**src/rtl/l2_req_arbiter_if.sv**
```systemverilog
// L1/L2/memory handshake bundle for l2_req_arbiter.
// slave = arbiter side, master = requesters plus L2 array and memory.
interface l2_req_arbiter_if #(
  parameter int ADDR_W = 16,
  parameter int LINE_W = 256
);
  logic [1:0]        req_to_l2;
  logic [ADDR_W-1:0] addr0;
  logic [ADDR_W-1:0] addr1;
  logic [1:0]        ack_to_l1;
  logic [ADDR_W-1:0] addr_tag;
  logic [LINE_W-1:0] data;
  logic              err_to_l1;
  logic              l2_req;
  logic [ADDR_W-1:0] l2_addr;
  logic              l2_ack;
  logic              l2_hit;
  logic [LINE_W-1:0] l2_data;
  logic              l2_fill;
  logic [LINE_W-1:0] fill_data;
  logic              mem_req;
  logic [ADDR_W-1:0] mem_addr;
  logic              mem_ack;
  logic [LINE_W-1:0] mem_data;

  modport slave (
    input  req_to_l2, addr0, addr1, l2_ack, l2_hit, l2_data, mem_ack, mem_data,
    output ack_to_l1, addr_tag, data, err_to_l1, l2_req, l2_addr, l2_fill,
           fill_data, mem_req, mem_addr
  );

  modport master (
    output req_to_l2, addr0, addr1, l2_ack, l2_hit, l2_data, mem_ack, mem_data,
    input  ack_to_l1, addr_tag, data, err_to_l1, l2_req, l2_addr, l2_fill,
           fill_data, mem_req, mem_addr
  );
endinterface

```
**src/rtl/l2_req_arbiter.sv**
```systemverilog
// Two-requester round-robin L2 sequencer: lookup, miss fetch, fill, return; one txn in flight.
// Optional memory-wait timeout enabled by defining L2_ARB_TIMEOUT_EN.
module l2_req_arbiter #(
  parameter int ADDR_W         = 16,
  parameter int LINE_W         = 256,
  parameter int TIMEOUT_CYCLES = 255
) (
  input logic            i_clk,
  input logic            i_rst,
  l2_req_arbiter_if.slave bus
);

  typedef enum logic [1:0] {IDLE, LOOKUP, MEM_WAIT, RESP} state_t;

  state_t            r_state, w_state_nxt;
  logic              r_rr, w_rr_nxt;
  logic              r_owner, w_owner_nxt;
  logic              w_grant;
  logic [1:0]        r_ack, w_ack_nxt;
  logic              r_fill, w_fill_nxt;
  logic              r_l2_req, w_l2_req_nxt;
  logic              r_mem_req, w_mem_req_nxt;
  logic [ADDR_W-1:0] r_addr, w_addr_nxt;
  logic [LINE_W-1:0] r_data, w_data_nxt;
  logic [LINE_W-1:0] r_fill_data, w_fill_data_nxt;

`ifdef L2_ARB_TIMEOUT_EN
  localparam int CW = $clog2(TIMEOUT_CYCLES + 1);
  localparam logic [CW-1:0] CNT_LAST = CW'(TIMEOUT_CYCLES - 1);
  logic [CW-1:0] r_cnt, w_cnt_nxt;
  logic          r_err, w_err_nxt;
`endif

  always_ff @(posedge i_clk) begin
    if (i_rst) begin
      r_state     <= IDLE;
      r_rr        <= 1'b0;
      r_owner     <= 1'b0;
      r_ack       <= 2'b00;
      r_fill      <= 1'b0;
      r_l2_req    <= 1'b0;
      r_mem_req   <= 1'b0;
      r_addr      <= '0;
      r_data      <= '0;
      r_fill_data <= '0;
`ifdef L2_ARB_TIMEOUT_EN
      r_cnt       <= '0;
      r_err       <= 1'b0;
`endif
    end else begin
      r_state     <= w_state_nxt;
      r_rr        <= w_rr_nxt;
      r_owner     <= w_owner_nxt;
      r_ack       <= w_ack_nxt;
      r_fill      <= w_fill_nxt;
      r_l2_req    <= w_l2_req_nxt;
      r_mem_req   <= w_mem_req_nxt;
      r_addr      <= w_addr_nxt;
      r_data      <= w_data_nxt;
      r_fill_data <= w_fill_data_nxt;
`ifdef L2_ARB_TIMEOUT_EN
      r_cnt       <= w_cnt_nxt;
      r_err       <= w_err_nxt;
`endif
    end
  end

  // Next-state logic computes the next value of every output register.
  always_comb begin
    w_state_nxt     = r_state;
    w_rr_nxt        = r_rr;
    w_owner_nxt     = r_owner;
    w_ack_nxt       = r_ack;
    w_fill_nxt      = r_fill;
    w_l2_req_nxt    = r_l2_req;
    w_mem_req_nxt   = r_mem_req;
    w_addr_nxt      = r_addr;
    w_data_nxt      = r_data;
    w_fill_data_nxt = r_fill_data;
`ifdef L2_ARB_TIMEOUT_EN
    w_cnt_nxt       = r_cnt;
    w_err_nxt       = r_err;
`endif
    w_grant = (bus.req_to_l2 == 2'b11) ? r_rr : bus.req_to_l2[1];

    case (r_state)
      IDLE: begin
        if (|bus.req_to_l2) begin
          w_owner_nxt  = w_grant;
          w_addr_nxt   = w_grant ? bus.addr1 : bus.addr0;
          w_l2_req_nxt = 1'b1;
          w_state_nxt  = LOOKUP;
        end
      end
      LOOKUP: begin
        if (bus.l2_ack) begin
          w_l2_req_nxt = 1'b0;
          if (bus.l2_hit) begin
            w_data_nxt  = bus.l2_data;
            w_ack_nxt   = {r_owner, ~r_owner};
            w_state_nxt = RESP;
          end else begin
            w_mem_req_nxt = 1'b1;
`ifdef L2_ARB_TIMEOUT_EN
            w_cnt_nxt     = '0;
`endif
            w_state_nxt   = MEM_WAIT;
          end
        end
      end
      MEM_WAIT: begin
        if (bus.mem_ack) begin
          w_mem_req_nxt   = 1'b0;
          w_data_nxt      = bus.mem_data;
          w_fill_data_nxt = bus.mem_data;
          w_fill_nxt      = 1'b1;
          w_ack_nxt       = {r_owner, ~r_owner};
          w_state_nxt     = RESP;
        end
`ifdef L2_ARB_TIMEOUT_EN
        else if (r_cnt == CNT_LAST) begin
          w_mem_req_nxt = 1'b0;
          w_data_nxt    = '0;
          w_err_nxt     = 1'b1;
          w_ack_nxt     = {r_owner, ~r_owner};
          w_state_nxt   = RESP;
        end else begin
          w_cnt_nxt = r_cnt + 1'b1;
        end
`endif
      end
      RESP: begin
        w_ack_nxt   = 2'b00;
        w_fill_nxt  = 1'b0;
`ifdef L2_ARB_TIMEOUT_EN
        w_err_nxt   = 1'b0;
`endif
        w_rr_nxt    = ~r_owner;
        w_state_nxt = IDLE;
      end
      default: w_state_nxt = IDLE;
    endcase
  end

  assign bus.ack_to_l1 = r_ack;
  assign bus.addr_tag  = r_addr;
  assign bus.l2_addr   = r_addr;
  assign bus.mem_addr  = r_addr;
  assign bus.data      = r_data;
  assign bus.fill_data = r_fill_data;
  assign bus.l2_fill   = r_fill;
  assign bus.l2_req    = r_l2_req;
  assign bus.mem_req   = r_mem_req;
`ifdef L2_ARB_TIMEOUT_EN
  assign bus.err_to_l1 = r_err;
`else
  assign bus.err_to_l1 = 1'b0;
`endif

endmodule

```
**src/flat_wrapper.sv**
```systemverilog
// flat-port wrapper written by rule: the top's interface ports become plain ports
module l2_req_arbiter_flat 
#(
  parameter int ADDR_W         = 16,
  parameter int LINE_W         = 256,
  parameter int TIMEOUT_CYCLES = 255
)
  (i_clk, i_rst, bus_req_to_l2, bus_addr0, bus_addr1, bus_l2_ack, bus_l2_hit, bus_l2_data, bus_mem_ack, bus_mem_data, bus_ack_to_l1, bus_addr_tag, bus_data, bus_err_to_l1, bus_l2_req, bus_l2_addr, bus_l2_fill, bus_fill_data, bus_mem_req, bus_mem_addr);
  l2_req_arbiter_if #(.ADDR_W(ADDR_W), .LINE_W(LINE_W)) bus_i ();
  input logic i_clk;
  input logic i_rst;
  input wire logic [$bits(bus_i.req_to_l2)-1:0] bus_req_to_l2;
  input wire logic [$bits(bus_i.addr0)-1:0] bus_addr0;
  input wire logic [$bits(bus_i.addr1)-1:0] bus_addr1;
  input wire logic [$bits(bus_i.l2_ack)-1:0] bus_l2_ack;
  input wire logic [$bits(bus_i.l2_hit)-1:0] bus_l2_hit;
  input wire logic [$bits(bus_i.l2_data)-1:0] bus_l2_data;
  input wire logic [$bits(bus_i.mem_ack)-1:0] bus_mem_ack;
  input wire logic [$bits(bus_i.mem_data)-1:0] bus_mem_data;
  output wire logic [$bits(bus_i.ack_to_l1)-1:0] bus_ack_to_l1;
  output wire logic [$bits(bus_i.addr_tag)-1:0] bus_addr_tag;
  output wire logic [$bits(bus_i.data)-1:0] bus_data;
  output wire logic [$bits(bus_i.err_to_l1)-1:0] bus_err_to_l1;
  output wire logic [$bits(bus_i.l2_req)-1:0] bus_l2_req;
  output wire logic [$bits(bus_i.l2_addr)-1:0] bus_l2_addr;
  output wire logic [$bits(bus_i.l2_fill)-1:0] bus_l2_fill;
  output wire logic [$bits(bus_i.fill_data)-1:0] bus_fill_data;
  output wire logic [$bits(bus_i.mem_req)-1:0] bus_mem_req;
  output wire logic [$bits(bus_i.mem_addr)-1:0] bus_mem_addr;
  assign bus_i.req_to_l2 = bus_req_to_l2;
  assign bus_i.addr0 = bus_addr0;
  assign bus_i.addr1 = bus_addr1;
  assign bus_i.l2_ack = bus_l2_ack;
  assign bus_i.l2_hit = bus_l2_hit;
  assign bus_i.l2_data = bus_l2_data;
  assign bus_i.mem_ack = bus_mem_ack;
  assign bus_i.mem_data = bus_mem_data;
  assign bus_ack_to_l1 = bus_i.ack_to_l1;
  assign bus_addr_tag = bus_i.addr_tag;
  assign bus_data = bus_i.data;
  assign bus_err_to_l1 = bus_i.err_to_l1;
  assign bus_l2_req = bus_i.l2_req;
  assign bus_l2_addr = bus_i.l2_addr;
  assign bus_l2_fill = bus_i.l2_fill;
  assign bus_fill_data = bus_i.fill_data;
  assign bus_mem_req = bus_i.mem_req;
  assign bus_mem_addr = bus_i.mem_addr;
  l2_req_arbiter #(.ADDR_W(ADDR_W), .LINE_W(LINE_W), .TIMEOUT_CYCLES(TIMEOUT_CYCLES)) u_core (.i_clk(i_clk), .i_rst(i_rst), .bus(bus_i));
endmodule
```
**config.mk**
```make
export PLATFORM = ihp-sg13g2
export DESIGN_NAME = l2_req_arbiter_flat
export DESIGN_NICKNAME = d
export VERILOG_FILES = /design/src/rtl/l2_req_arbiter_if.sv /design/src/rtl/l2_req_arbiter.sv /design/src/flat_wrapper.sv
export SDC_FILE = /design/constraint.sdc
export NUM_CORES = 1
export LEC_CHECK = 0
export BUFFER_PORTS_ARGS = -buffer_cell sg13g2_buf_2
export CAP_MARGIN = 20
export CELL_PAD_IN_SITES_DETAIL_PLACEMENT = 2
export CELL_PAD_IN_SITES_GLOBAL_PLACEMENT = 2
export CORE_MARGIN = 18
export CORE_UTILIZATION = 30
export CTS_BUF_LIST = sg13g2_buf_8
export CTS_CLUSTER_DIAMETER = 80
export DETAILED_ROUTE_END_ITERATION = 12
export GPL_TIMING_DRIVEN = 0
export HOLD_SLACK_MARGIN = 0.06
export PLACE_DENSITY = 0.86
export SLEW_MARGIN = 20
export SYNTH_ARGS = -nofsm -noshare
export SYNTH_HDL_FRONTEND = slang
export SYNTH_SLANG_ARGS = --single-unit
```
**constraint.sdc**
```tcl
create_clock -name i_clk -period 2.7 [get_ports i_clk]
set_clock_uncertainty 0.05 [all_clocks]
set_input_delay 0 -clock i_clk [delete_from_list [all_inputs] [get_ports i_clk]]
set_output_delay 0 -clock i_clk [all_outputs]
set_load 0.02 [all_outputs]
```
* After elaboration in Yosys (flattened, before gate mapping)
Index checks and enable logic that the tools add are counted.
** Storage, ports and cells
- Bits in registers :: 537
- Bits in latches :: 0
- Memory bits (writable) :: 0
- Bits in read-only memories :: 0
- Input bits :: 551
- Output and inout port bits :: 566
- Word-level logic and storage cells :: 58
- Memories :: 0
** Cells by class
- Add/subtract/negate cells :: 0
- Multipliers :: 0
- Div/mod/pow operators :: 0
- Magnitude comparators :: 0
- Equal/unequal tests :: 9
- Shifts and indexed selects :: 0
- Muxes and demuxes :: 24
- Bitwise operators :: 1
- Reduce and logical (&&, ||, !) cells :: 14
** Operator list (number)
- 256-bit two-way mux :: 3
- 256-bit one-hot mux with 2 select lines :: 1
- 16-bit two-way mux :: 1
- 2-bit two-way mux :: 6
- 4-bit AND reduction :: 3
- 1-bit two-way mux :: 8
- 2-bit != test, second input constant :: 4
- 2-bit one-hot mux with 4 select lines :: 1
- 2-bit == test, second input constant :: 3
- 1-bit one-hot mux with 2 select lines :: 3
- 2-bit one-hot mux with 3 select lines :: 1
- 2-bit AND reduction :: 3
- 3-bit AND reduction :: 2
- 2-bit nonzero test :: 3
- 3-bit nonzero test :: 1
- 2-bit by 1-bit == test with 1-bit output, second input constant :: 1
- 2-bit zero test :: 1
- 2-bit by 1-bit != test with 1-bit output, second input constant :: 1
- 2-bit OR reduction :: 1
- 1-bit inverter :: 1

* Depth between registers and ports, before layout
Gate-level depths: netlist of the first run.
- Depth after elaboration :: 4
- Depth in mapped cells :: 9
- Mapped depth without buffers :: 4

* Worst setup path before layout of the first run
OpenSTA, ideal clock, no wires.
- Kind :: reg-to-reg
- From :: register u_core.r_state[0]
- To :: register u_core.r_data[0] (netlist: u_core.bus.data[0])
- Library setup time :: 0.128 ns
- Arrival :: 0.980 ns
- Data required time :: 2.522 ns
- Slack :: 1.542 ns
- Stages on the path, launching flop included :: 10
- Path buffers :: 5
- Clock period less this slack :: 1.158 ns
- Path through :: dfrbpq_1 -> buf_16 -> nand3b_1 -> buf_8 -> o21ai_1 -> buf_8 -> buf_16 -> buf_16 -> nor2_2 -> nor3_2
** Between the ends
- Word-level cells in the longest chain between the ends :: 3
- Elaborated cells on any way between the ends :: 8
- Those cells by class :: eq/ne: 5; mux: 1; reduce/logical: 2
** RTL lines
- from (decl) :: RTL line l2_req_arbiter.sv:15 : state_t r_state, w_state_nxt;
- from (signal assigned) :: RTL line l2_req_arbiter.sv:51 : r_state <= w_state_nxt;
- 2-bit by 1-bit == test with 1-bit output or 2-bit == test (tied branches) :: RTL line l2_req_arbiter.sv:86 : case (r_state)
- 2-bit != test (no source line) or 2-bit nonzero test (tied branches)
- 4-bit AND reduction (no source line)
- to (signal assigned) :: RTL line l2_req_arbiter.sv:59 : r_data <= w_data_nxt;
- to (decl) :: RTL line l2_req_arbiter.sv:24 : logic [LINE_W-1:0] r_data, w_data_nxt;
Parallel ways exist; a longest one is shown, timed or not.
A chain may end at the register's enable or synchronous reset.

* Worst setup path in the final report of the first run
- From :: register u_core.r_state[0]
- To :: register u_core.r_fill_data[140] (netlist: u_core.bus.fill_data[140])
** Between the ends
- Word-level cells in the longest chain between the ends :: 2
** RTL lines
- 2-bit == test :: RTL line l2_req_arbiter.sv:86
- 2-bit AND reduction (no source line)
- to (signal assigned) :: RTL line l2_req_arbiter.sv:60 : r_fill_data <= w_fill_data_nxt;
- to (decl) :: RTL line l2_req_arbiter.sv:25 : logic [LINE_W-1:0] r_fill_data, w_fill_data_nxt;
No other way between the ends.

==> results.toml, run 1 <==
[global_route]
grt_pass1_vias = 33200
grt_pass1_wl_um = 359000
gr-total-overflow = 0
grt_max_degree = 17
antenna_found_initial = 9
grt_util_all_layers = 0.168

[power]
p_int_mw = 15.8
peakVddDrop_v = 0.00810
combPwrFrac = 0.179
sw_frac_of_total = 0.233
power.density_mw_per_mm2 = 259
switchingPower_mw = 4.80
power.clock.fraction = 0.263
pwr-share-seq = 0.558
p_leak_nw = 6100

[floorplan]
tapCellCount = 0
rows = 108
io_pins = 1117
initial_utilization = 0.302
fp.dieH_um = 447
die_area_mm2 = 0.200
die_w_um = 447
coreArea_mm2 = 0.168

[critical_path]
worstSetupPathType = "reg -> reg"
r2r_slack_ns = 0.26
worstPathArrival_ns = 2.63
start_kind = "flop"
endpoint_kind = "flop"
path_max_fanout = 8
cp.required_ns = 2.89

[sta]
hold_viol_final = 0
maxSlewHeadroom = 0.761
min_period_ns = 2.44
rsz0062_at_grt = "no"
setup_tns_ns = 0
max_freq_ghz = 0.410
period_share = 0.904
finalSetupViolCount = 0
worst_pin_slew_ns = 0.599
drv_slew = 0
drv_fanout = 1

[finish]
num-fill-cells = 10600
final_layout_size_suffix_gt1_frac = 0.342
finalNetCount = 5832
multi_input_area_mm2 = 0.0201
syn_to_final_growth_pct = 56.3
stdcell_area_mm2 = 0.0793
seq_area_mm2 = 0.0263
utilization = 0.473

[logic_synthesis]
synth.largest_area_cell = "dfrbpq_1"
synth_warnings = 1
avgSynthCellArea_um2 = 18.9
synth-seq-area-share = 0.519
yosysTopAreaCellShare = 0.519
syn-instance-count = 2688
ys_top_cells_by_area = "dfrbpq_1 (52%), mux2_1 (9.2%), nor3_2 (7.4%), nand2_1 (7.4%), a21oi_1 (4.9%)"
ys_seq_elements = 537
netlist-cell-type-count = 29
synth_area_mm2 = 0.0507

[clock_network]
cts.clk_slew.worst_paths_ns = 0.04
cts_made_buffers = 89
htree_levels = 4
clock_path_buffers = 3
cts_tree = "built"
clock_sinks = 537
clk_latency_ns = 0.40
clockRootBuffer = "buf_8"

[drt]
drt_pass1_iterations = 5
post-route-drc-count = 0
vias_per_cell = 6.18
wire_per_inst_um = 50.6
wl_um = 269000
ant_nets = 0
dr_wl_metal4_um = 23300
wl_metal2_um = 144000
via_count = 32800
wl_metal3_um = 102000
initialDrtViolationCount = 3107

[outcome]
status = "complete, but fails checks"
violations = "max-fanout violations"

[placed_design]
place_area_mm2 = 0.0662
portBuffers = 1112
place.gp.congestion = 0.653
dp_hpwl_um = 173000

[min_path]
hp-class = "in -> reg"

[run]
cap_violations = 0
synth_stat cells:
cell type	instances
nor3_2	230
nor2_1	318
a221oi_1	1
or2_1	1
or2_2	1
nand2b_1	5
a22oi_1	1
and2_1	2
buf_8	70
o21ai_1	34
dfrbpq_1	537
buf_2	41
buf_16	28
nand3b_1	17
mux2_1	256
nand2_1	514
tiehi	1
buf_1	95
nor2b_1	2
a21o_1	3
nor3_1	30
inv_1	2
a21oi_1	276
and3_1	1
nand3_1	1
buf_4	18
tielo	1
mux2_2	1
nor2_2	201
metrics by stage:
stage	hold slack (ns)	cells	worst slack (ns)	power, mW
finish	0.123	5308	0.260	20.6
CTS	0.0606	5300	0.0887	20.0
floorplan	0.0558	3224	1.54	13.1
global route	0.0598	5308	0.0976	21.0
global placement	0.128	4336	1.16	14.2
detailed placement	0.134	4542	0.101	14.4
area by class of cell:
| class | instances | share of cell area |
|---|---|---|
| clock buffers | 100 | 0.0298 |
| clock inverters | 14 | 0.00137 |
| inverters | 2 | 0.000137 |
| diodes | 4 | 0.000275 |
| plain buffers | 252 | 0.0535 |
| repair buffers | 1966 | 0.280 |
| multi-input cells | 1895 | 0.254 |
| tie cells | 538 | 0.0493 |
| flip-flops and latches | 537 | 0.332 |
per-layer routing:
layer	up-vias	global-route usage	part of all wire
Metal2	17000	0.441	0.54
Metal5	-	0	0.00046
Metal4	21	0.0318	0.087
Metal3	1797	0.225	0.38
Metal1	14000	-	-
sequential cells by signal (all words and copies together), names as in the netlist:
register / count
u_core.bus.fill_data: 256
u_core.bus.l2_req: 1
u_core.bus.ack_to_l1: 2
u_core.r_rr: 1
u_core.bus.addr_tag: 16
u_core.bus.l2_fill: 1
u_core.bus.data: 256
u_core.bus.mem_req: 1
u_core.r_state: 2
u_core.r_owner: 1
worst max-delay path, stage by stage, from the launching register on:
cell	delay (ns)
dfrbpq_1	0.20
buf_16	0.09
buf_1	0.13
nand2b_1	0.11
buf_2	0.11
nor2_1	0.07
buf_4	0.14
buf_8	0.11
buf_1	0.47
buf_8	0.21
buf_1	0.23
nand2_1	0.18
a21oi_1	0.16
cell families after synthesis:
group,count (synthesis),share of synthesized area
AND/OR/NAND/NOR,1323,0.248
buffers and inverters,254,0.0839
flip-flops,537,0.519
other,2,0.000286
AO/OA/AOI/OAI,315,0.0567
multiplexers,257,0.0920
cell usage in the layout (no fill, tap or decap), types with 2 or more instances in the layout:
| cell | synthesis | routed |
|---|---|---|
| buf_2 | 41 | 1155 |
| dlygate4sd3_1 | 0 | 648 |
| dfrbpq_1 | 537 | 537 |
| tiehi | 1 | 537 |
| nand2_1 | 514 | 514 |
| nor2_1 | 318 | 318 |
| buf_1 | 95 | 299 |
| a21oi_1 | 276 | 276 |
| mux2_1 | 256 | 256 |
| nor3_2 | 230 | 230 |
| nor2_2 | 201 | 201 |
| buf_8 | 70 | 170 |
| o21ai_1 | 34 | 34 |
| nor3_1 | 30 | 30 |
| buf_16 | 28 | 28 |
| buf_4 | 18 | 18 |
| nand3b_1 | 17 | 17 |
| inv_1 | 2 | 8 |
| nand2b_1 | 5 | 5 |
| inv_2 | 0 | 5 |
| antennanp | 0 | 4 |
| a21o_1 | 3 | 3 |
| nor2b_1 | 2 | 2 |
| and2_1 | 2 | 2 |
| inv_4 | 0 | 2 |
power groups by stage:
stage,logic [mW],clock network [mW],registers (mW)
after floorplan,1.31,0,11.7
after CTS,3.43,5.15,11.4
final,3.68,5.40,11.5
after global placement,2.63,0,11.5
after global routing,3.87,5.68,11.5
after detailed placement,2.80,0,11.6
path summary, 6_finish.rpt:
check | startpoint | to | depth (start not counted)
max | u_core.r_state[0] | u_core.bus.fill_data[140] | 12
min | bus_mem_data[218] | u_core.bus.fill_data[218] | 4
max reg2reg | u_core.r_state[0] | u_core.bus.fill_data[140] | 12
min reg2reg | u_core.bus.fill_data[130] | u_core.bus.fill_data[130] | 2
what timing repair did:
action	in CTS	in global routing
hold endpoints to repair	536	4
setup buffers	0	0
gates resized for setup	0	2
hold buffers	644	4
endpoints found under the setup margin	0	108
Power figures use the tool's default switching activity.
==> run 2, diff against run 1 <==
RECOVER_POWER = 25   (was default)
==> run 2 against run 1 <==
The run still ends with max-fanout violations unresolved; wire length is 0.20% lower; critical path depth stayed put; clock-buffer cell count stayed put; global-route usage stayed put; critical path type unchanged; setup slack worse by 0.062 ns; sequential power hardly changed; utilization is 0.30 points lower; power is 0.21% lower; largest power group unchanged; cell area is 0.63% lower; fmax is 2.5% lower; sequential share of layout area is 0.21 points higher; non-clock buffer count stayed put; largest cell class is now flip-flops and latches.
==> results.toml, run 2 (same netlist as run 1, synthesis figures left out) <==
[outcome]
status = "complete, but fails checks"
violations = "max-fanout violations"

[sta]
maxSlewHeadroom = 0.748
finalSetupViolCount = 0
max_freq_ghz = 0.400
drv_slew = 0
worst_pin_slew_ns = 0.631
period_share = 0.926
setup_tns_ns = 0
min_period_ns = 2.50
rsz0062_at_grt = "no"
hold_viol_final = 0
drv_fanout = 1

[critical_path]
critPathLaunch = "u_core.r_state[0]"
path_max_fanout = 8
start_kind = "flop"
cp.required_ns = 2.88
reg2reg_depth = 12
rr_startpoint = "u_core.r_state[0]"
worstPathArrival_ns = 2.68
worstSetupPathType = "reg -> reg"
endpoint_kind = "flop"

[min_path]
hold_depth = 4
hp-class = "in -> reg"
hold_start = "bus_mem_data[218]"

[placed_design]
place.gp.congestion = 0.653
place_area_mm2 = 0.0662
dp_hpwl_um = 173000
dpl.cell_count = 4542
portBuffers = 1112

[drt]
post-route-drc-count = 0
wl_metal3_um = 101000
drt_pass1_iterations = 5
vias_per_cell = 6.16
wl_metal2_um = 143000
wire_per_inst_um = 50.5
via_count = 32700
initialDrtViolationCount = 3319
ant_nets = 0
dr_wl_metal4_um = 23400
wl_um = 268000

[floorplan]
die_w_um = 447
io_pins = 1117
initial_utilization = 0.302
die_area_mm2 = 0.200
coreArea_mm2 = 0.168
rows = 108
fp.dieH_um = 447
tapCellCount = 0

[finish]
stdcell_area_mm2 = 0.0788
final_common_cell = "buf_2"
most-common-layout-cells = "buf_2 (880), dlygate4sd3_1 (648), buf_1 (574)"
finalNetCount = 5832
final_layout_size_suffix_gt1_frac = 0.290
syn_to_final_growth_pct = 55.3
final_cells = 5308
num-fill-cells = 10700

[clock_network]
clk_latency_ns = 0.40
cts.clk_slew.worst_paths_ns = 0.04
cts_tree = "built"
clock_sinks = 537
cts_made_buffers = 89
htree_levels = 4
clockRootBuffer = "buf_8"
clock_path_buffers = 3
postCtsSetupBuffers = 0

[power]
power.density_mw_per_mm2 = 261
p_leak_nw = 6090
peakVddDrop_v = 0.00805

[global_route]
grtUsagemetal2 = 0.441
grt_max_degree = 17
gr-total-overflow = 0
metal3_usage = 0.225
gr-max-usage-layer = "Metal2"
antenna_found_initial = 9
grt_util_all_layers = 0.168
metal4_usage = 0.0318
grt_pass1_vias = 33200
grt_pass1_wl_um = 359000

[run]
cap_violations = 0
[run 2: changes by cell type in the layout (fill, tap and decap cells not counted)]
| cell | delta |
|---|---|
| buf_2 | -275 |
| buf_1 | +275 |
[run 2: layer usage]
layer,share of wire,vias to the layer above
Metal5,0.00051,-
Metal4,0.087,25
Metal3,0.38,1785
Metal2,0.53,16900
Metal1,-,14000
[run 2: worst max-delay path: stages, from the launching register on]
cell and delay, ns:
dfrbpq_1 0.20, buf_16 0.09, buf_1 0.14, nand2b_1 0.11, buf_2 0.11, nor2_1 0.07
buf_4 0.14, buf_8 0.11, buf_1 0.49, buf_8 0.22, buf_1 0.23, nand2_1 0.17
a21oi_1 0.19
[run 2: final cells by class]
| class | instances | area (µm²) | share of cell area |
|---|---|---|---|
| Clock buffer | 100 | 2360 | 0.0299 |
| Timing Repair Buffer | 1966 | 21700 | 0.275 |
| Antenna cell | 4 | 21.8 | 0.000276 |
| Buffer | 252 | 4240 | 0.0539 |
| Tie cell | 538 | 3900 | 0.0496 |
| Inverter | 2 | 10.9 | 0.000138 |
| Clock inverter | 14 | 109 | 0.00138 |
| Multi-Input combinational cell | 1895 | 20100 | 0.256 |
| Sequential cell | 537 | 26300 | 0.334 |
[run 2: worst paths after layout]
| path | end | slack [ns] |
|---|---|---|
| max | u_core.bus.fill_data[140] | 0.20 |
| min reg2reg | u_core.bus.fill_data[130] | 0.24 |
| max reg2reg | u_core.bus.fill_data[140] | 0.20 |
| min | u_core.bus.fill_data[218] | 0.12 |
[run 2: stage by stage]
step	util	worst slack (ns)	hold WS [ns]	power, mW
2_1_floorplan	-	1.54	0.0558	13.1
3_3_place_gp	0.386	1.16	0.128	14.2
3_5_place_dp	0.395	0.101	0.134	14.4
4_1_cts	0.472	0.0887	0.0606	20.0
5_1_grt	0.470	0.0976	0.0598	21.0
6_report	0.470	0.199	0.124	20.5
[run 2: timing repair]
item                       CTS  global route
hold endpoints to repair   536             4
resized for setup            0             2
hold buffers               644             4
setup endpoints to repair    0           108
[run 2: report_power, final]
group / total, mW / internal [mW] / switching (mW)
Sequential: 11.5 / 11.3 / 0.215
Clock: 5.40 / 2.76 / 2.63
Combinational: 3.64 / 1.69 / 1.95
Total: 20.5 / 15.7 / 4.79
==> run 3, diff against run 2 <==
--- a/config.mk
+++ b/config.mk
@@ -13,5 +13,5 @@
 export CORE_UTILIZATION = 30
 export CTS_BUF_LIST = sg13g2_buf_8
-export CTS_CLUSTER_DIAMETER = 80
+export CTS_CLUSTER_DIAMETER = 50
 export DETAILED_ROUTE_END_ITERATION = 12
 export GPL_TIMING_DRIVEN = 0
==> constraint.sdc (replaced) <==
create_clock -name i_clk -period 2.7 [get_ports i_clk]
set_clock_uncertainty 0.05 [all_clocks]
set_input_delay 0.135 -clock i_clk [delete_from_list [all_inputs] [get_ports i_clk]]
set_output_delay 0.135 -clock i_clk [all_outputs]
set_load 0.02 [all_outputs]
==> run 3 against run 2 <==
The run still ends with max-fanout violations unresolved; flip-flop and latch count unchanged; setup slack better by 0.034 ns; non-clock buffer count down 94; largest power group unchanged.
==> results.toml, run 3 (same netlist as run 1, synthesis figures left out) <==
[floorplan]
coreArea_mm2 = 0.168
fp.dieH_um = 447
die_area_mm2 = 0.200
io_pins = 1117
die_w_um = 447
tapCellCount = 0
initial_utilization = 0.302
rows = 108

[critical_path]
crit_buf_inv = 8
cp.required_ns = 2.93
start_kind = "flop"
worstPathArrival_ns = 2.70
cp_cell_sequence = "buf_16, buf_1, nand2b_1, buf_2, nor2_1, buf_4, buf_8, buf_1, buf_8, buf_1, nand2_1, a21oi_1"
endpoint_kind = "flop"
cpPeakStageDelay_ns = 0.51
worstSetupPathType = "reg -> reg"
crit_path_top_delay_cell = "buf_1"
timing.critical_path.max_delay_family = "buffers and inverters"
critPathMostFrequentCell = "buf_1"
path_max_fanout = 8

[min_path]
hp-class = "in -> reg"

[clock_network]
htree_levels = 5
clockRootBuffer = "buf_8"
postCtsSetupBuffers = 0
cts_tree = "built"
clk_latency_ns = 0.45
clock_sinks = 537
cts.clk_slew.worst_paths_ns = 0.03
clock_path_buffers = 4
cts_made_buffers = 164

[sta]
worst_pin_slew_ns = 0.661
drv_slew = 0
whs_ns = 0.170
finalSetupViolCount = 0
maxSlewHeadroom = 0.736
setup_tns_ns = 0
drv_fanout = 1
max_freq_ghz = 0.405
period_share = 0.914
min_period_ns = 2.47
hold_viol_final = 0
rsz0062_at_grt = "no"

[finish]
most-common-layout-cells = "buf_2 (881), buf_1 (573), dlygate4sd3_1 (554)"
final_layout_size_suffix_gt1_frac = 0.310
finalNetCount = 5813
antennaDiodeCount = 0
syn_to_final_growth_pct = 57.4
final_common_cell = "buf_2"

[global_route]
antenna_found_initial = 6
grt_util_all_layers = 0.171
grt_max_degree = 17
grt_pass1_vias = 33400
gr-total-overflow = 0
grt_pass1_wl_um = 365000

[drt]
drt_pass1_iterations = 5
wl_um = 273000
via_count = 33100
initialDrtViolationCount = 3314
vias_per_cell = 6.19
wire_per_inst_um = 51.0
ant_nets = 0
post-route-drc-count = 0

[run]
cap_violations = 0

[power]
power.total_mw = 24.0
p_leak_nw = 6060
power.density_mw_per_mm2 = 301
peakVddDrop_v = 0.0215

[placed_design]
portBuffers = 1112
place.gp.congestion = 0.653
dp_hpwl_um = 173000

[outcome]
status = "complete, but fails checks"
violations = "max-fanout violations"
## run 3: layer usage
layer   share of wire  GRT usage  wire length (µm)
Metal5        0.00050          0               137
Metal4          0.085     0.0314             23300
Metal2           0.54      0.449            147000
Metal3           0.38      0.229            103000
## run 3: timing repair
item                                    in CTS  in global routing
endpoints found under the setup margin       0                 90
endpoints found under the hold margin      536                  0
gates resized for setup                      0                  2
hold buffers                               554                  0
## run 3: where the power goes
group | switching (mW) | internal, mW
Sequential | 0.214 | 11.3
Clock | 3.47 | 5.49
Combinational | 1.96 | 1.62
## run 3: per-stage QoR
step,area (µm²),utilization,setup slack [ns],instances
2_1_floorplan,54600,-,1.54,3224
3_3_place_gp,64700,0.386,1.16,4336
3_5_place_dp,66200,0.395,0.101,4542
4_1_cts,80300,0.479,0.0926,5347
5_1_grt,79800,0.476,0.122,5347
6_report,79800,0.476,0.232,5347
## run 3: path summary, 6_finish.rpt
kind / start / to / slack, ns / cells past startpoint
max reg2reg: u_core.r_state[0] / u_core.bus.fill_data[185] / 0.23 / 12
max: u_core.r_state[0] / u_core.bus.fill_data[185] / 0.23 / 12
min reg2reg: u_core.bus.l2_fill / u_core.bus.l2_fill / 0.25 / 2
min: bus_req_to_l2[1] / u_core.bus.addr_tag[0] / 0.17 / 6
## run 3: worst register-to-register path: cells and delay by family (launching register included)
family          cells  stage delay (ns)
buf+inv             8             1.54
flops               1             0.20
compound gates      1             0.19
simple gates        3             0.32
## run 3: cell type report
cell class	count	area, µm²
fillers	10700	87900
flip-flops and latches	537	26300
repair buffers	1872	20100
multi-input cells	1895	20100
clock buffers	198	4670
plain buffers	252	4240
tie cells	538	3900
clock inverters	53	388
inverters	2	10.9
